File: src/rtl/gpio_mulcore.sv
// gpio_mulcore: register-mapped sequential multiplier with GPIO capture.
// A1 x A2 is computed by an unsigned shift-add engine, one multiplier bit
// per clock. W receives the low RES_W product bits and L their popcount.
// Optional feature macro: GPIO_MULCORE_IRQ_EN adds the irq port and the
// STATUS irq_pend bit (bit 4); without it bit 4 reads 0.
module gpio_mulcore #(
    parameter int          OP_W  = 24,
    parameter int          RES_W = 32,
    parameter logic [15:0] BASE  = 16'h0380
) (
    input  logic        clk,
    input  logic        n_reset,
    input  logic [15:0] saddress,
    input  logic        srd,
    input  logic        swr,
    input  logic [31:0] sdata_in,
    output logic [31:0] sdata_out,
    input  logic [31:0] gpio_in,
    input  logic        gpio_latch,
    output logic [31:0] gpio_in_s_insp,
    output logic [31:0] gpio_out
`ifdef GPIO_MULCORE_IRQ_EN
    ,
    output logic        irq
`endif
);

    localparam int PW    = 2 * OP_W;
    localparam int CNT_W = $clog2(OP_W + 1);

    localparam logic [15:0] ADDR_A1   = BASE;
    localparam logic [15:0] ADDR_A2   = BASE + 16'h0008;
    localparam logic [15:0] ADDR_W    = BASE + 16'h0010;
    localparam logic [15:0] ADDR_L    = BASE + 16'h0018;
    localparam logic [15:0] ADDR_CTRL = BASE + 16'h0020;

    typedef enum logic [1:0] {IDLE, MULT, POP, DONE} state_t;

    state_t             state_q, state_d;
    logic [OP_W-1:0]    a1_q, a2_q;
    logic [PW-1:0]      mcand_q;
    logic [OP_W-1:0]    mplier_q;
    logic [PW-1:0]      prod_q;
    logic [CNT_W-1:0]   cnt_q;
    logic [RES_W-1:0]   w_q;
    logic [5:0]         l_q;
    logic               valid_q, err_q, busy_q, ready_q;
    logic [15:0]        op_count_q;
    logic [31:0]        gpio_in_s;
    logic [31:0]        rd_data;
    logic               status_irq;

    logic hit_a1, hit_a2, hit_w, hit_l, hit_ctrl;
    logic start_wr, start_ok, hi_zero;

    // Number of set bits in a result word.
    function automatic logic [5:0] popcount(input logic [RES_W-1:0] v);
        logic [5:0] n;
        n = '0;
        for (int i = 0; i < RES_W; i++)
            n = n + 6'(v[i]);
        return n;
    endfunction

    assign hit_a1   = (saddress == ADDR_A1);
    assign hit_a2   = (saddress == ADDR_A2);
    assign hit_w    = (saddress == ADDR_W);
    assign hit_l    = (saddress == ADDR_L);
    assign hit_ctrl = (saddress == ADDR_CTRL);

    assign start_wr = swr && hit_ctrl && sdata_in[0];
    assign start_ok = start_wr && (state_q == IDLE);
    // Overflow check: bits above RES_W must be zero (trivially true when RES_W == PW).
    assign hi_zero  = ((prod_q >> RES_W) == '0);

    assign gpio_out       = {16'h0000, op_count_q};
    assign gpio_in_s_insp = gpio_in_s;

    // Bits of sdata_in above the operand width are never stored.
    logic unused_sdata;
    assign unused_sdata = ^sdata_in;

    // FSM state register.
    always_ff @(posedge clk or negedge n_reset) begin
        if (!n_reset) state_q <= IDLE;
        else          state_q <= state_d;
    end

    // FSM next-state: MULT runs exactly OP_W steps, then one POP and one DONE cycle.
    always_comb begin
        state_d = state_q;
        case (state_q)
            IDLE: if (start_ok) state_d = MULT;
            MULT: if (cnt_q == CNT_W'(OP_W - 1)) state_d = POP;
            POP:  state_d = DONE;
            DONE: state_d = IDLE;
            default: state_d = IDLE;
        endcase
    end

    // Operand registers, written directly from the bus at any time.
    always_ff @(posedge clk or negedge n_reset) begin
        if (!n_reset) begin
            a1_q <= '0;
            a2_q <= '0;
        end else if (swr) begin
            if (hit_a1) a1_q <= sdata_in[OP_W-1:0];
            if (hit_a2) a2_q <= sdata_in[OP_W-1:0];
        end
    end

    // Shift-add engine: shadows load on start so later A1/A2 writes do not disturb it.
    always_ff @(posedge clk or negedge n_reset) begin
        if (!n_reset) begin
            mcand_q  <= '0;
            mplier_q <= '0;
            prod_q   <= '0;
            cnt_q    <= '0;
            w_q      <= '0;
            l_q      <= '0;
        end else if (start_ok) begin
            mcand_q  <= PW'(a1_q);
            mplier_q <= a2_q;
            prod_q   <= '0;
            cnt_q    <= '0;
        end else if (state_q == MULT) begin
            if (mplier_q[0]) prod_q <= prod_q + mcand_q;
            mcand_q  <= mcand_q << 1;
            mplier_q <= mplier_q >> 1;
            cnt_q    <= cnt_q + CNT_W'(1);
        end else if (state_q == POP) begin
            w_q <= prod_q[RES_W-1:0];
            l_q <= popcount(prod_q[RES_W-1:0]);
        end
    end

    // Status flags and completion counter.
    always_ff @(posedge clk or negedge n_reset) begin
        if (!n_reset) begin
            busy_q     <= 1'b0;
            ready_q    <= 1'b1;
            valid_q    <= 1'b0;
            err_q      <= 1'b0;
            op_count_q <= '0;
        end else begin
            if (start_ok) begin
                busy_q  <= 1'b1;
                ready_q <= 1'b0;
                valid_q <= 1'b0;
                err_q   <= 1'b0;
            end else if (start_wr) begin
                err_q <= 1'b1;
            end
            if (state_q == POP) valid_q <= hi_zero;
            if (state_q == DONE) begin
                busy_q     <= 1'b0;
                ready_q    <= 1'b1;
                op_count_q <= op_count_q + 16'd1;
            end
        end
    end

`ifdef GPIO_MULCORE_IRQ_EN
    logic irq_pend_q;

    // Completion interrupt: set on DONE, cleared by STATUS read or accepted start.
    always_ff @(posedge clk or negedge n_reset) begin
        if (!n_reset)                              irq_pend_q <= 1'b0;
        else if (state_q == DONE)                  irq_pend_q <= 1'b1;
        else if ((srd && hit_ctrl) || start_ok)    irq_pend_q <= 1'b0;
    end

    assign irq        = irq_pend_q;
    assign status_irq = irq_pend_q;
`else
    assign status_irq = 1'b0;
`endif

    // Read mux: unmapped addresses return zero.
    always_comb begin
        rd_data = '0;
        if (hit_a1)   rd_data = 32'(a1_q);
        if (hit_a2)   rd_data = 32'(a2_q);
        if (hit_w)    rd_data = 32'(w_q);
        if (hit_l)    rd_data = 32'(l_q);
        if (hit_ctrl) rd_data = {27'h0, status_irq, err_q, busy_q, ready_q, valid_q};
    end

    // Registered read data, capturing pre-write register contents.
    always_ff @(posedge clk or negedge n_reset) begin
        if (!n_reset)  sdata_out <= '0;
        else if (srd)  sdata_out <= rd_data;
    end

    // GPIO input capture.
    always_ff @(posedge clk or negedge n_reset) begin
        if (!n_reset)        gpio_in_s <= '0;
        else if (gpio_latch) gpio_in_s <= gpio_in;
    end

endmodule

File: config.mk
export PLATFORM = asap7
export DESIGN_NAME = gpio_mulcore
export DESIGN_NICKNAME = d
export VERILOG_FILES = /design/src/rtl/gpio_mulcore.sv
export SDC_FILE = /design/constraint.sdc
export NUM_CORES = 1
export LEC_CHECK = 0
export BUFFER_PORTS_ARGS = -buffer_cell BUFx2_ASAP7_75t_R
export CAP_MARGIN = 10
export CORE_MARGIN = 0.5
export CORE_UTILIZATION = 25
export CORNER = BC
export DETAILED_ROUTE_END_ITERATION = 10
export SLEW_MARGIN = 10
export SYNTH_ARGS = -nofsm -noshare
export SYNTH_HDL_FRONTEND = slang
export SYNTH_SLANG_ARGS = --single-unit
File: constraint.sdc
# times in ps, capacitances in fF
create_clock -name clk -period 660 [get_ports clk]
set_clock_uncertainty 10 [all_clocks]
set_input_delay 132 -clock clk [delete_from_list [all_inputs] [get_ports clk]]
set_output_delay 132 -clock clk [all_outputs]
set_load 1 [all_outputs]
After elaboration in Yosys (flattened, before gate mapping)
Cells that the tools add are included.
Widths: inputs -> output; s select.
- flip-flop bits (word level): 297
- bits of input ports: 85
- output and inout bits: 96
- logic and storage cells: 102
- $add $sub $neg: 34
- eq/ne operators: 11
- muxes and demuxes: 24
- bitwise logic cells: 2
- reductions and logical operators: 15
- operators by type and width (cell ; number):
    $mux 48 ; 5
    $add 6x1->6 ; 26
    $mux 32 ; 4
    $eq 16x10->1 const B ; 5
    $mux 24 ; 3
    $add 48x48->48 ; 1
    $logic_not 48->1 ; 1
    $add 16x1->16 const B ; 1
    $mux 5 ; 2
    $reduce_bool 2->1 ; 5
    $pmux 2 s4 ; 1
    $reduce_and 2->1 ; 4
    $mux 1 ; 7
    $add 5x1->6 ; 1
    $add 4x1->5 ; 1
    $add 5x1->5 const B ; 1
    $eq 5x5->1 const B ; 1
    $add 3x1->4 ; 1
    $eq 2x2->1 const B ; 2
    $mux 2 ; 2
    $ne 2x2->1 const B ; 2
    $add 2x1->3 ; 1
    $logic_and 1x1->1 ; 3
    $reduce_and 3->1 ; 1
    4 further kinds ; 5

Longest topological paths before layout
Gate-level depths: netlist of the first run.
- depth in word-level cells: 31
- depth in mapped cells: 18

Worst setup path before layout of the first run
OpenSTA, ideal clock, no wires.
- path kind: flip-flop to flip-flop
- from: register prod_q[7]
- to: register l_q[3]
- setup time: 14.8 ps
- data arrival time: 506.2 ps
- required time: 635.2 ps
- path slack: 129.0 ps
- cell stages (with the launch flop): 18
- buffers on the path: 0
- period minus slack after synthesis: 531.0 ps
- cells stage by stage: DFFASRHQNx1 INVx1 FAx1 FAx1 INVx1 FAx1 INVx1 FAx1 INVx1 FAx1 INVx1 FAx1 AND2x2 FAx1 FAx1 XNOR2x2 XNOR2x2 AO21x1
- longest elaborated chain between the ends: 25
- ends and longest elaborated chain (what ; line ; RTL):
    from (decl) ; 43 ; logic [PW-1:0] prod_q;
    from (signal assigned) ; 127 ; if (mplier_q[0]) prod_q <= prod_q + mcand_q;
    $add 6x1->6 (25 in a row) ; 61 ; n = n + 6'(v[i]);
    to (signal assigned) ; 133 ; l_q <= popcount(prod_q[RES_W-1:0]);
    to (decl) ; 46 ; logic [5:0] l_q;
No other way between the ends.
A chain may end at the register's enable or synchronous reset.

Worst setup path in the final report of the first run
- from: register prod_q[25]
- to: register l_q[3]
- longest elaborated chain between the ends: 7
- ends and longest elaborated chain (what ; line):
    $add 6x1->6 (7 in a row) ; 61
No other way between the ends.

==> results of run 1 <==
-- kinds of logic (layout without fill, tap and decap cells) --
| group | count (synthesis) | in the layout |
|---|---|---|
| buf+inv | 315 | 371 |
| xor+xnor | 104 | 104 |
| flops | 297 | 297 |
| other cells | 2 | 313 |
| simple gates | 465 | 465 |
| fa+ha+maj | 81 | 81 |
| compound gates | 571 | 571 |
-- sequential cells by signal, indices dropped and copies added, names as in the netlist --
signal	flops
err_q	1
busy_q	1
sdata_out	32
prod_q	48
mplier_q	24
cnt_q	5
mcand_q	48
a2_q	24
w_q	32
gpio_in_s_insp	32
op_count_q	16
state_q	2
valid_q	1
ready_q	1
a1_q	24
l_q	6
-- layer usage --
metal / GRT usage / share of wire / vias to the layer above
M7: 0 / 0 / -
M6: 0 / 0 / 0
M5: 0.01015 / 0.020 / 0
M4: 0.01197 / 0.074 / 124
M3: 0.1201 / 0.48 / 835
M2: 0.1517 / 0.43 / 10270
M1: - / - / 6511
-- layout make-up --
type	count	area [µm²]
fillers	4731	757.2
multi-input cells	1221	136.6
flip-flops and latches	297	112.6
tie cells	313	13.69
repair buffers	172	13.02
well taps	301	8.777
inverters	165	7.217
clock buffers	24	6.546
clock inverters	10	1.094
-- cells in the mapped netlist --
cell type | n | area, µm²
XNOR2x2 | 51 | 8.179
AO21x1 | 106 | 9.273
OAI22x1 | 7 | 1.021
OA21x2 | 176 | 17.96
OA222x2 | 3 | 0.5249
DFFASRHQNx1 | 297 | 112.6
BUFx5 | 1 | 0.1166
OR3x1 | 82 | 7.173
OA31x2 | 2 | 0.4374
OR2x2 | 50 | 4.374
AND3x1 | 48 | 4.199
BUFx6f | 1 | 0.1458
AO31x2 | 6 | 1.400
AO221x1 | 5 | 0.7290
XOR2x2 | 52 | 8.340
BUFx3 | 1 | 0.08748
INVx1 | 165 | 7.217
OR5x1 | 4 | 0.4666
AO22x1 | 1 | 0.1312
NAND2x1 | 120 | 10.50
TIELOx1 | 1 | 0.04374
OA211x2 | 17 | 1.983
FAx1 | 26 | 5.307
AND2x2 | 65 | 5.686
OA22x2 | 49 | 7.144
BUFx4 | 2 | 0.2041
XNOR2x1 | 1 | 0.1750
AOI211x1 | 5 | 0.8748
AOI221x1 | 1 | 0.2041
OA221x2 | 1 | 0.2333
OR4x1 | 15 | 1.531
AND5x1 | 5 | 0.5832
AO211x2 | 6 | 1.400
AO222x2 | 1 | 0.1750
AND4x1 | 12 | 1.225
NOR2x1 | 54 | 4.724
TIEHIx1 | 1 | 0.04374
MAJx2 | 55 | 7.217
AOI21x1 | 20 | 2.333
NAND3x1 | 9 | 1.443
AOI22x1 | 3 | 0.4374
BUFx2 | 145 | 10.57
OAI21x1 | 161 | 18.78
NOR3x1 | 1 | 0.1604
AO32x1 | 1 | 0.1166
-- metrics by stage --
| stage | area [µm²] | utilization | std cells | setup slack, ps | hold WS [ps] |
|---|---|---|---|---|---|
| after floorplan | 281.1 | - | 2146 | 129.0 | 26.15 |
| after global placement | 291.9 | 0.2762 | 2469 | 92.47 | 27.61 |
| after detailed placement | 291.9 | 0.2762 | 2469 | 90.92 | 27.79 |
| after CTS | 299.6 | 0.2835 | 2503 | 82.52 | 28.05 |
| after global routing | 299.6 | 0.2835 | 2503 | 59.81 | 28.61 |
| final | 299.6 | 0.2835 | 2503 | 87.04 | 27.66 |
-- how the worst max path moves through the flow --
stage | cells past startpoint | slack [ps] | to
floorplan | 17 | 129 | l_q[3]
global placement | 17 | 92 | l_q[3]
detailed placement | 17 | 91 | l_q[3]
CTS | 17 | 83 | l_q[3]
global route | 17 | 60 | l_q[3]
finish | 17 | 87 | l_q[3]
-- worst max-delay path, cell delays in order, from the launching register on --
cell	delay, ps
DFFASRHQNx1	70
FAx1	55
INVx1	16
FAx1	42
INVx1	14
FAx1	41
INVx1	17
FAx1	40
INVx1	15
FAx1	41
INVx1	14
FAx1	43
AND2x2	24
FAx1	20
FAx1	30
XNOR2x2	30
XNOR2x2	20
AO21x1	13
-- report_power, final --
group	internal [W]	switching, W	total (W)
Combinational	0.0000371	0.0000594	0.0000966
Clock	0.000292	0.000269	0.000560
Sequential	0.000478	0.00000648	0.000485
Total	0.000807	0.000334	0.00114
==> metrics.md, run 1 <==
| Metric | Value |
|---|---|
| Simple-gate share of the synthesized area | 0.1573 |
| Worst R2R End | l_q[3] |
| Area of the die | 0.001136 mm² |
| Ys Warns | 1 |
| H-Tree Depth | 1 |
| CP Launch Type | flop |
| Post-Route WL | 5812 µm |
| CP arrival | 615 ps |
| Crit share post-route | 0.8681 |
| FF+latch count, synth | 297 |
| WL/cell | 2.322 µm |
| Hold_sp | mplier_q[12] |
| Clk pin slew, worst setup/hold paths | 14 ps |
| Reg2reg path depth | 17 |
| Vias in the first global route | 16,050 |
| Adder-Cell Fraction of Synth Area | 0.04683 |
| Final Hold Viols | 0 |
| Clk Latency, worst-skew pair | 73 ps |
| Slew Limit Fails | 6 |
| NumNets Final | 2,300 |
| Largest net degree at the start of global routing | 123 |
| Compound-Gate Fraction of Synth Area | 0.2436 |
| RSZ-0062 raised after global routing | false |
| Congestion Overflow GR | 0 |
| DRT iter0 DRCs | 474 |
| Mean Syn Cell Area | 0.1458 µm² |
| First-pass GRT wire length | 8962 µm |
| TritonRoute pass-1 iters | 4 |
| RD Place Congestion | 0.5515 |
| Max-cap violations | 0 |
| M4 wire length | 430 µm |
| Die Ht | 33.71 µm |
| Root buffer cell | BUFx8 |
| Least-Margin Pin Slew | 321.2 ps |
| Cts hold-fix bufs | 0 |
| Max_slew headroom | -0.003640 |
| Total Power | 0.001141 W |
| Status | complete, but fails checks |
| Initial Utilization | 0.2531 |
| Area of the core | 0.001057 mm² |
| Max Fclk | 1745 MHz |
| DIE WIDTH | 33.71 µm |
| Failing checks | max-slew violations |
| Via-per-instance ratio | 7.087 |
| Ports | 181 |
| TritonCTS Sinks | 297 |
| Total Routing Usage GR | 0.06024 |
| Diodes inserted | 0 |
| Register area share after synthesis | 0.4210 |
| Reg-to-reg startpoint | prod_q[25] |
| Leakage | 168.5 nW |
| Endpoints failing setup | 0 |
| Share of post-route cells with drive strength above 1 | 0.3379 |
| VDD IR max | 2.928 mV |
| Most frequent cells in the layout | DFFASRHQNx1, TIEHIx1, OA21x2 |
| Clk buf depth | 3 |
| Worst Setup SP | prod_q[25] |
| Crit end category | flop |
| Xor and xnor area share after synthesis | 0.06242 |
| Cell count after synthesis | 1,835 |
| Post-CTS setup buffers | 0 |
| CP max FO | 9 |
| Req. time, crit path | 702 ps |
| M2 wire length | 2473 µm |
| Area delta synth->final | 12.00% |
| CTS tree | done |
| Setup TNS | 0 ps |
| Post-synthesis cell type count | 45 |
| DP HPWL | 4051 µm |
| Vias | 17,740 |
| Port bufs | 156 |
| DR DRC count | 0 |
| CP Class | flop to flop |
| M3 wire length | 2789 µm |
| Hold Path Class | flop to flop |
| Antenna Violating Nets Remaining | 0 |
| Syn Std Cell Area | 267.5 µm² |
| Hold depth | 1 |
| Worst R2R Setup Slack | 87 ps |
| Tmin final | 573.0 ps |
| TritonCTS buffer count | 19 |
| Hold EP | mplier_q[12] |
| FP Rows | 120 |
| Main combinational cell family by area after synthesis | compound AO/OA/AOI/OAI gates |
| PwrDens | 3810 mW/mm² |
| Post-CTS sizing | 0 |
Power figures use the tool's default switching activity.
==> run 2: changes to the inputs <==
--- a/config.mk
+++ b/config.mk
@@ -5,11 +5,13 @@
 export SDC_FILE = /design/constraint.sdc
 export NUM_CORES = 1
 export LEC_CHECK = 0
+export ABC_AREA = 1
 export BUFFER_PORTS_ARGS = -buffer_cell BUFx2_ASAP7_75t_R
 export CAP_MARGIN = 10
 export CORE_MARGIN = 0.5
 export CORE_UTILIZATION = 25
 export CORNER = BC
+export CTS_CLUSTER_SIZE = 20
 export DETAILED_ROUTE_END_ITERATION = 10
 export SLEW_MARGIN = 10
 export SYNTH_ARGS = -nofsm -noshare
==> constraint.sdc (replaced) <==
# times in ps, capacitances in fF
create_clock -name clk -period 660 [get_ports clk]
set_clock_uncertainty 10 [all_clocks]
set_input_delay 99 -clock clk [delete_from_list [all_inputs] [get_ports clk]]
set_output_delay 99 -clock clk [all_outputs]
set_load 1 [all_outputs]
==> run 2 against run 1 <==
Against the previous run:
- the run now ends clean
- non-clock buffer count down 1
- die area down 2.6%
- critical path depth unchanged
- sequential power down 11%
- design area down 1.7%
- clock-buffer cell count down 4
- combinational power down 5.4%
- final cell count up 3.8%
- utilization up 0.12 points
- hold slack worse by 3.5 ps
- worst setup slack worse by 0.72 ps
- critical endpoint is now l_q[4]
- highest routed layer unchanged
==> metrics.md, run 2 <==
| Metric | Value |
|---|---|
| Status | completed |
| Synth area leaders | DFFASRHQNx1, AO21x1, NOR2x1, INVx1, XOR2x2 |
| CP Launch Type | flop |
| H-Tree Depth | 1 |
| Crit end category | flop |
| Die Ht | 33.26 µm |
| CP arrival | 618 ps |
| Max Fclk | 1743 MHz |
| Max_slew headroom | 0.1372 |
| Max-cap violations | 0 |
| TritonCTS buffer count | 18 |
| Switching share of power | 0.3011 |
| TritonCTS Sinks | 297 |
| Setup TNS | 0 ps |
| DRT iter0 DRCs | 489 |
| Clk buf depth | 3 |
| Congestion Overflow GR | 0 |
| Gate power share | 0.091 |
| Pint | 0.0007020 W |
| Area of the die | 0.001106 mm² |
| Clk pin slew, worst setup/hold paths | 14 ps |
| Slew Limit Fails | 0 |
| Largest net degree at the start of global routing | 101 |
| Asr flop ratio synth | 1.000 |
| Sequential power share | 0.432 |
| Biggest regs | mcand_q: 48 flops, prod_q: 48 flops |
| CP Class | flop to flop |
| Total Routing Usage GR | 0.06226 |
| Hold_ws | 24.19 ps |
| Most frequently used flop master after synthesis | DFFASRHQNx1 |
| Cell with the most instances after synthesis | INVx1 |
| NumNets Final | 2,409 |
| Endpoints failing setup | 0 |
| Tmin final | 573.7 ps |
| Most frequent cells after synthesis | INVx1, DFFASRHQNx1, AO21x1 |
| Post-synthesis cell type count | 40 |
| Post-CTS sizing | 0 |
| Post-CTS setup buffers | 0 |
| Diodes inserted | 0 |
| DR DRC count | 0 |
| First-pass GRT wire length | 8871 µm |
| Final Hold Viols | 0 |
| Via-per-instance ratio | 6.851 |
| RD Place Congestion | 0.5617 |
| FF+latch count, synth | 297 |
| Vias | 17,790 |
| Area of the core | 0.001034 mm² |
| PwrDens | 3413 mW/mm² |
| Most frequent cells in the layout | INVx1, DFFASRHQNx1, TIEHIx1 |
| Clk pwr share | 0.477 |
| Leakage | 151.8 nW |
| Port bufs | 156 |
| RSZ-0062 raised after global routing | false |
| Top-area cell type share of the netlist area | 0.4326 |
| Reg2reg path depth | 17 |
| Req. time, crit path | 704 ps |
| DP HPWL | 4340 µm |
| FP Rows | 119 |
| VDD IR max | 2.819 mV |
| Net Sw Power | 0.0003025 W |
| Cell count after synthesis | 1,893 |
| Clk Latency, worst-skew pair | 72 ps |
| Share of post-route cells with drive strength above 1 | 0.1997 |
| Area delta synth->final | 13.10% |
| Vias in the first global route | 15,740 |
| DIE WIDTH | 33.26 µm |
| Post-Route WL | 5828 µm |
| Least-Margin Pin Slew | 276.1 ps |
| Most common cell after layout, fill and taps aside | INVx1 |
| Syn Std Cell Area | 260.2 µm² |
| Ys Warns | 1 |
| Register area share after synthesis | 0.4326 |
| CP max FO | 5 |
| Post-synth top area cell | DFFASRHQNx1 |
| WL/cell | 2.244 µm |
| Initial Utilization | 0.2517 |
| Mean Syn Cell Area | 0.1375 µm² |
| Root buffer cell | BUFx8 |
| Hold Path Class | input port to async pin |
| Antenna Violating Nets Remaining | 0 |
| Crit share post-route | 0.8692 |
| Cts hold-fix bufs | 0 |
| TritonRoute pass-1 iters | 4 |
| Ports | 181 |
| CTS tree | done |
## run 2: per-stage QoR
stage          setup slack [ps]  instances  total power (W)  area (µm²)    util
2_1_floorplan             127.4       2204        0.0004950       273.8       -
3_3_place_gp              86.96       2575        0.0005345       288.1  0.2786
3_5_place_dp              88.46       2575        0.0005348       288.1  0.2786
4_1_cts                   80.15       2596         0.001013       294.0  0.2843
5_1_grt                   54.72       2597         0.001038       294.3  0.2846
6_report                  86.32       2597         0.001005       294.3  0.2846
## run 2: power by group through the flow
stage          combinational, W  clock (W)  sequential [W]
3_5_place_dp          0.0000904          0        0.000444
3_3_place_gp          0.0000903          0        0.000444
5_1_grt               0.0000976   0.000507        0.000434
4_1_cts               0.0000907   0.000488        0.000435
2_1_floorplan         0.0000516          0        0.000443
6_report              0.0000914   0.000479        0.000434
## run 2: critical path, cell delays in order (launching register included)
cell and delay [ps]:
DFFASRHQNx1 57, INVx1 25, FAx1 58, FAx1 48
INVx1 17, FAx1 40, INVx1 13, FAx1 40
INVx1 17, FAx1 40, INVx1 13, FAx1 52
AND2x2 27, FAx1 24, MAJx2 26, MAJx2 18
XNOR2x2 20, AO21x1 13
## run 2: path summary, 6_finish.rpt
path / from / to / slack [ps]
max: prod_q[9] / l_q[4] / 86
min: n_reset / mcand_q[37] / 24
max reg2reg: prod_q[9] / l_q[4] / 86
min reg2reg: sdata_out[1] / sdata_out[1] / 29
max in group asynchronous: n_reset / gpio_in_s_insp[16] / 445
min in group clk: sdata_out[1] / sdata_out[1] / 29
## run 2: layer usage
metal  GRT usage  up-vias  routed length [µm]
M7             0        -                   0
M3        0.1221      904                2773
M2        0.1621    10230                2451
M1             -     6536                   -
M5      0.008876        0                 115
M6             0        0                   0
M4       0.01146      119                 487
## run 2: cell families (layout without fill, tap and decap cells)
kind of cell,Yosys count,count (layout),share of synthesized area
simple gates,462,462,0.1615
compound gates,518,518,0.2216
buf+inv,470,565,0.09132
flops,297,297,0.4326
other cells,2,313,0.0003362
fa+ha+maj,31,31,0.02291
xor+xnor,113,113,0.06970
## run 2: layout make-up
| class | count | area [µm²] |
|---|---|---|
| Sequential cell | 297 | 112.6 |
| Timing Repair Buffer | 171 | 13.17 |
| Clock buffer | 20 | 5.584 |
| Multi-Input combinational cell | 1124 | 123.9 |
| Tie cell | 313 | 13.69 |
| Clock inverter | 1 | 0.3791 |
| Fill cell | 4739 | 739.7 |
| Inverter | 373 | 16.39 |
| Tap cell | 298 | 8.690 |
==> run 3: changes to the inputs <==
==> constraint.sdc (replaced) <==
# times in ps, capacitances in fF
create_clock -name clk -period 650 [get_ports clk]
set_clock_uncertainty 10 [all_clocks]
set_input_delay 97.5 -clock clk [delete_from_list [all_inputs] [get_ports clk]]
set_output_delay 97.5 -clock clk [all_outputs]
set_load 1 [all_outputs]
==> run 3 against run 2 <==
Against the previous run:
- sequential share of layout area shrank 0.076 points
- sequential power grew 2%
- utilization grew 0.056 points
- largest power group unchanged
- final cell count grew 0.15%
- non-clock buffer count shrank 1
- clock power grew 7.7%
- design area grew 0.20%
- fmax grew 0.60%
- flip-flop and latch count is the same
==> metrics.md, run 3 (same netlist as run 2, synthesis figures left out) <==
| Metric | Value |
|---|---|
| Switching share of power | 0.3024 |
| Net Sw Power | 0.0003175 W |
| Multi-input logic area | 123.9 µm² |
| TritonCTS buffer count | 19 |
| FP Rows | 119 |
| Max-cap violations | 0 |
| Post-CTS setup buffers | 0 |
| Post-CTS sizing | 0 |
| Share of post-route cells with drive strength above 1 | 0.2010 |
| Final Hold Viols | 0 |
| Hold_sp | gpio_in[17] |
| Largest net degree at the start of global routing | 122 |
| CP arrival | 614 ps |
| Place WS | 77.80 ps |
| Post-DP Area | 288.0 µm² |
| Max_slew headroom | 0.2108 |
| Post-route cell area | 294.9 µm² |
| Gate power share | 0.088 |
| Sequential power share | 0.420 |
| Hold EP | gpio_in_s_insp[17] |
| Area of the core | 0.001034 mm² |
| First-pass GRT wire length | 8885 µm |
| Congestion Overflow GR | 0 |
| Endpoints failing setup | 0 |
| Total Routing Usage GR | 0.06254 |
| Clk pwr share | 0.492 |
| Area of the die | 0.001106 mm² |
| Reg-to-reg startpoint | prod_q[7] |
| Hold depth | 2 |
| Layout fillers | 4,718 |
| DRT iter0 DRCs | 533 |
| Most common cell after layout, fill and taps aside | INVx1 |
| CP Launch Type | flop |
| Diodes inserted | 0 |
| M3 wire length | 2819 µm |
| DIE WIDTH | 33.26 µm |
| PwrDens | 3561 mW/mm² |
| FF/Latch Area | 112.6 µm² |
| Worst R2R End | l_q[4] |
| Max Fclk | 1754 MHz |
| Worst R2R Setup Slack | 80 ps |
| Req. time, crit path | 694 ps |
| Clk Latency, worst-skew pair | 71 ps |
| TritonCTS Sinks | 297 |
| Antenna Violating Nets Remaining | 0 |
| Slew Limit Fails | 0 |
| Tmin final | 570.3 ps |
| Hold_ws | 27.65 ps |
| Final setup margin | 79.71 ps |
| Post-Route WL | 5906 µm |
| Pint | 0.0007324 W |
| Reg2reg path depth | 17 |
| Cts hold-fix bufs | 0 |
| Least-Margin Pin Slew | 252.6 ps |
| Most frequent cells in the layout | INVx1, DFFASRHQNx1, TIEHIx1 |
| Setup TNS | 0 ps |
| Status | completed |
| M2 wire length | 2449 µm |
| RD Place Congestion | 0.5605 |
| Vias in the first global route | 15,690 |
| Initial Utilization | 0.2517 |
| Leakage | 152.3 nW |
| Area delta synth->final | 13.33% |
| Biggest regs | mcand_q: 48 flops, prod_q: 48 flops |
| Ports | 181 |
| Vias | 17,890 |
| CTS tree | done |
| Final core occ | 0.2852 |
| M4 wire length | 526 µm |
| WL/cell | 2.271 µm |
| NumNets Final | 2,409 |
| Crit end category | flop |
| Clk buf depth | 3 |
| Crit share post-route | 0.8774 |
| DR DRC count | 0 |
| RSZ-0062 raised after global routing | false |
| TritonRoute pass-1 iters | 4 |
| VDD IR max | 2.547 mV |
| Clk pin slew, worst setup/hold paths | 13 ps |
| Root buffer cell | BUFx8 |
| H-Tree Depth | 1 |
| CP Class | flop to flop |
| Port bufs | 156 |
| DP HPWL | 4348 µm |
| CP max FO | 5 |
| Via-per-instance ratio | 6.877 |
| Hold Path Class | input port to flop |
| Die Ht | 33.26 µm |
[run 3: worst max-delay path by stage]
stage,cells after the start,end,from
floorplan,17,l_q[4],prod_q[1]
global placement,17,l_q[4],prod_q[9]
detailed placement,17,l_q[4],prod_q[7]
CTS,17,l_q[4],prod_q[9]
global route,17,l_q[4],prod_q[7]
finish,17,l_q[4],prod_q[7]
[run 3: layout make-up]
cell class,count,share of cell area
Multi-Input combinational cell,1124,0.4200
Sequential cell,297,0.3817
Inverter,373,0.05557
Tie cell,313,0.04642
Timing Repair Buffer,170,0.04434
Tap cell,298,0.02946
Clock buffer,23,0.02052
Clock inverter,3,0.001977
[run 3: worst max-delay path, cell delays in order, from the launching register on]
cell and delay [ps]:
DFFASRHQNx1 57, INVx1 25, FAx1 58, FAx1 47, INVx1 17, FAx1 40
INVx1 13, FAx1 40, INVx1 16, FAx1 39, INVx1 13, FAx1 52
AND2x2 26, FAx1 24, MAJx2 25, MAJx2 17, XNOR2x2 20, AO21x1 12
[run 3: metrics by stage]
step,total power (W),cells
2_1_floorplan,0.0005026,2204
3_3_place_gp,0.0005422,2574
3_5_place_dp,0.0005426,2574
4_1_cts,0.001057,2600
5_1_grt,0.001081,2601
6_report,0.001050,2601
[run 3: routing by layer]
| metal | track usage | part of all wire | vias to the layer above |
|---|---|---|---|
| M1 | - | - | 6537 |
| M2 | 0.1629 | 0.41 | 10280 |
| M3 | 0.1226 | 0.48 | 956 |
| M4 | 0.01194 | 0.089 | 117 |
| M5 | 0.008411 | 0.019 | 0 |
| M6 | 0 | 0 | 0 |
| M7 | 0 | 0 | - |
[run 3: power by group through the flow]
stage / logic [W] / clock network, W / registers, W
2_1_floorplan: 0.0000524 / 0 / 0.000450
3_3_place_gp: 0.0000913 / 0 / 0.000451
3_5_place_dp: 0.0000916 / 0 / 0.000451
4_1_cts: 0.0000918 / 0.000524 / 0.000441
5_1_grt: 0.0000987 / 0.000542 / 0.000441
6_report: 0.0000928 / 0.000516 / 0.000441
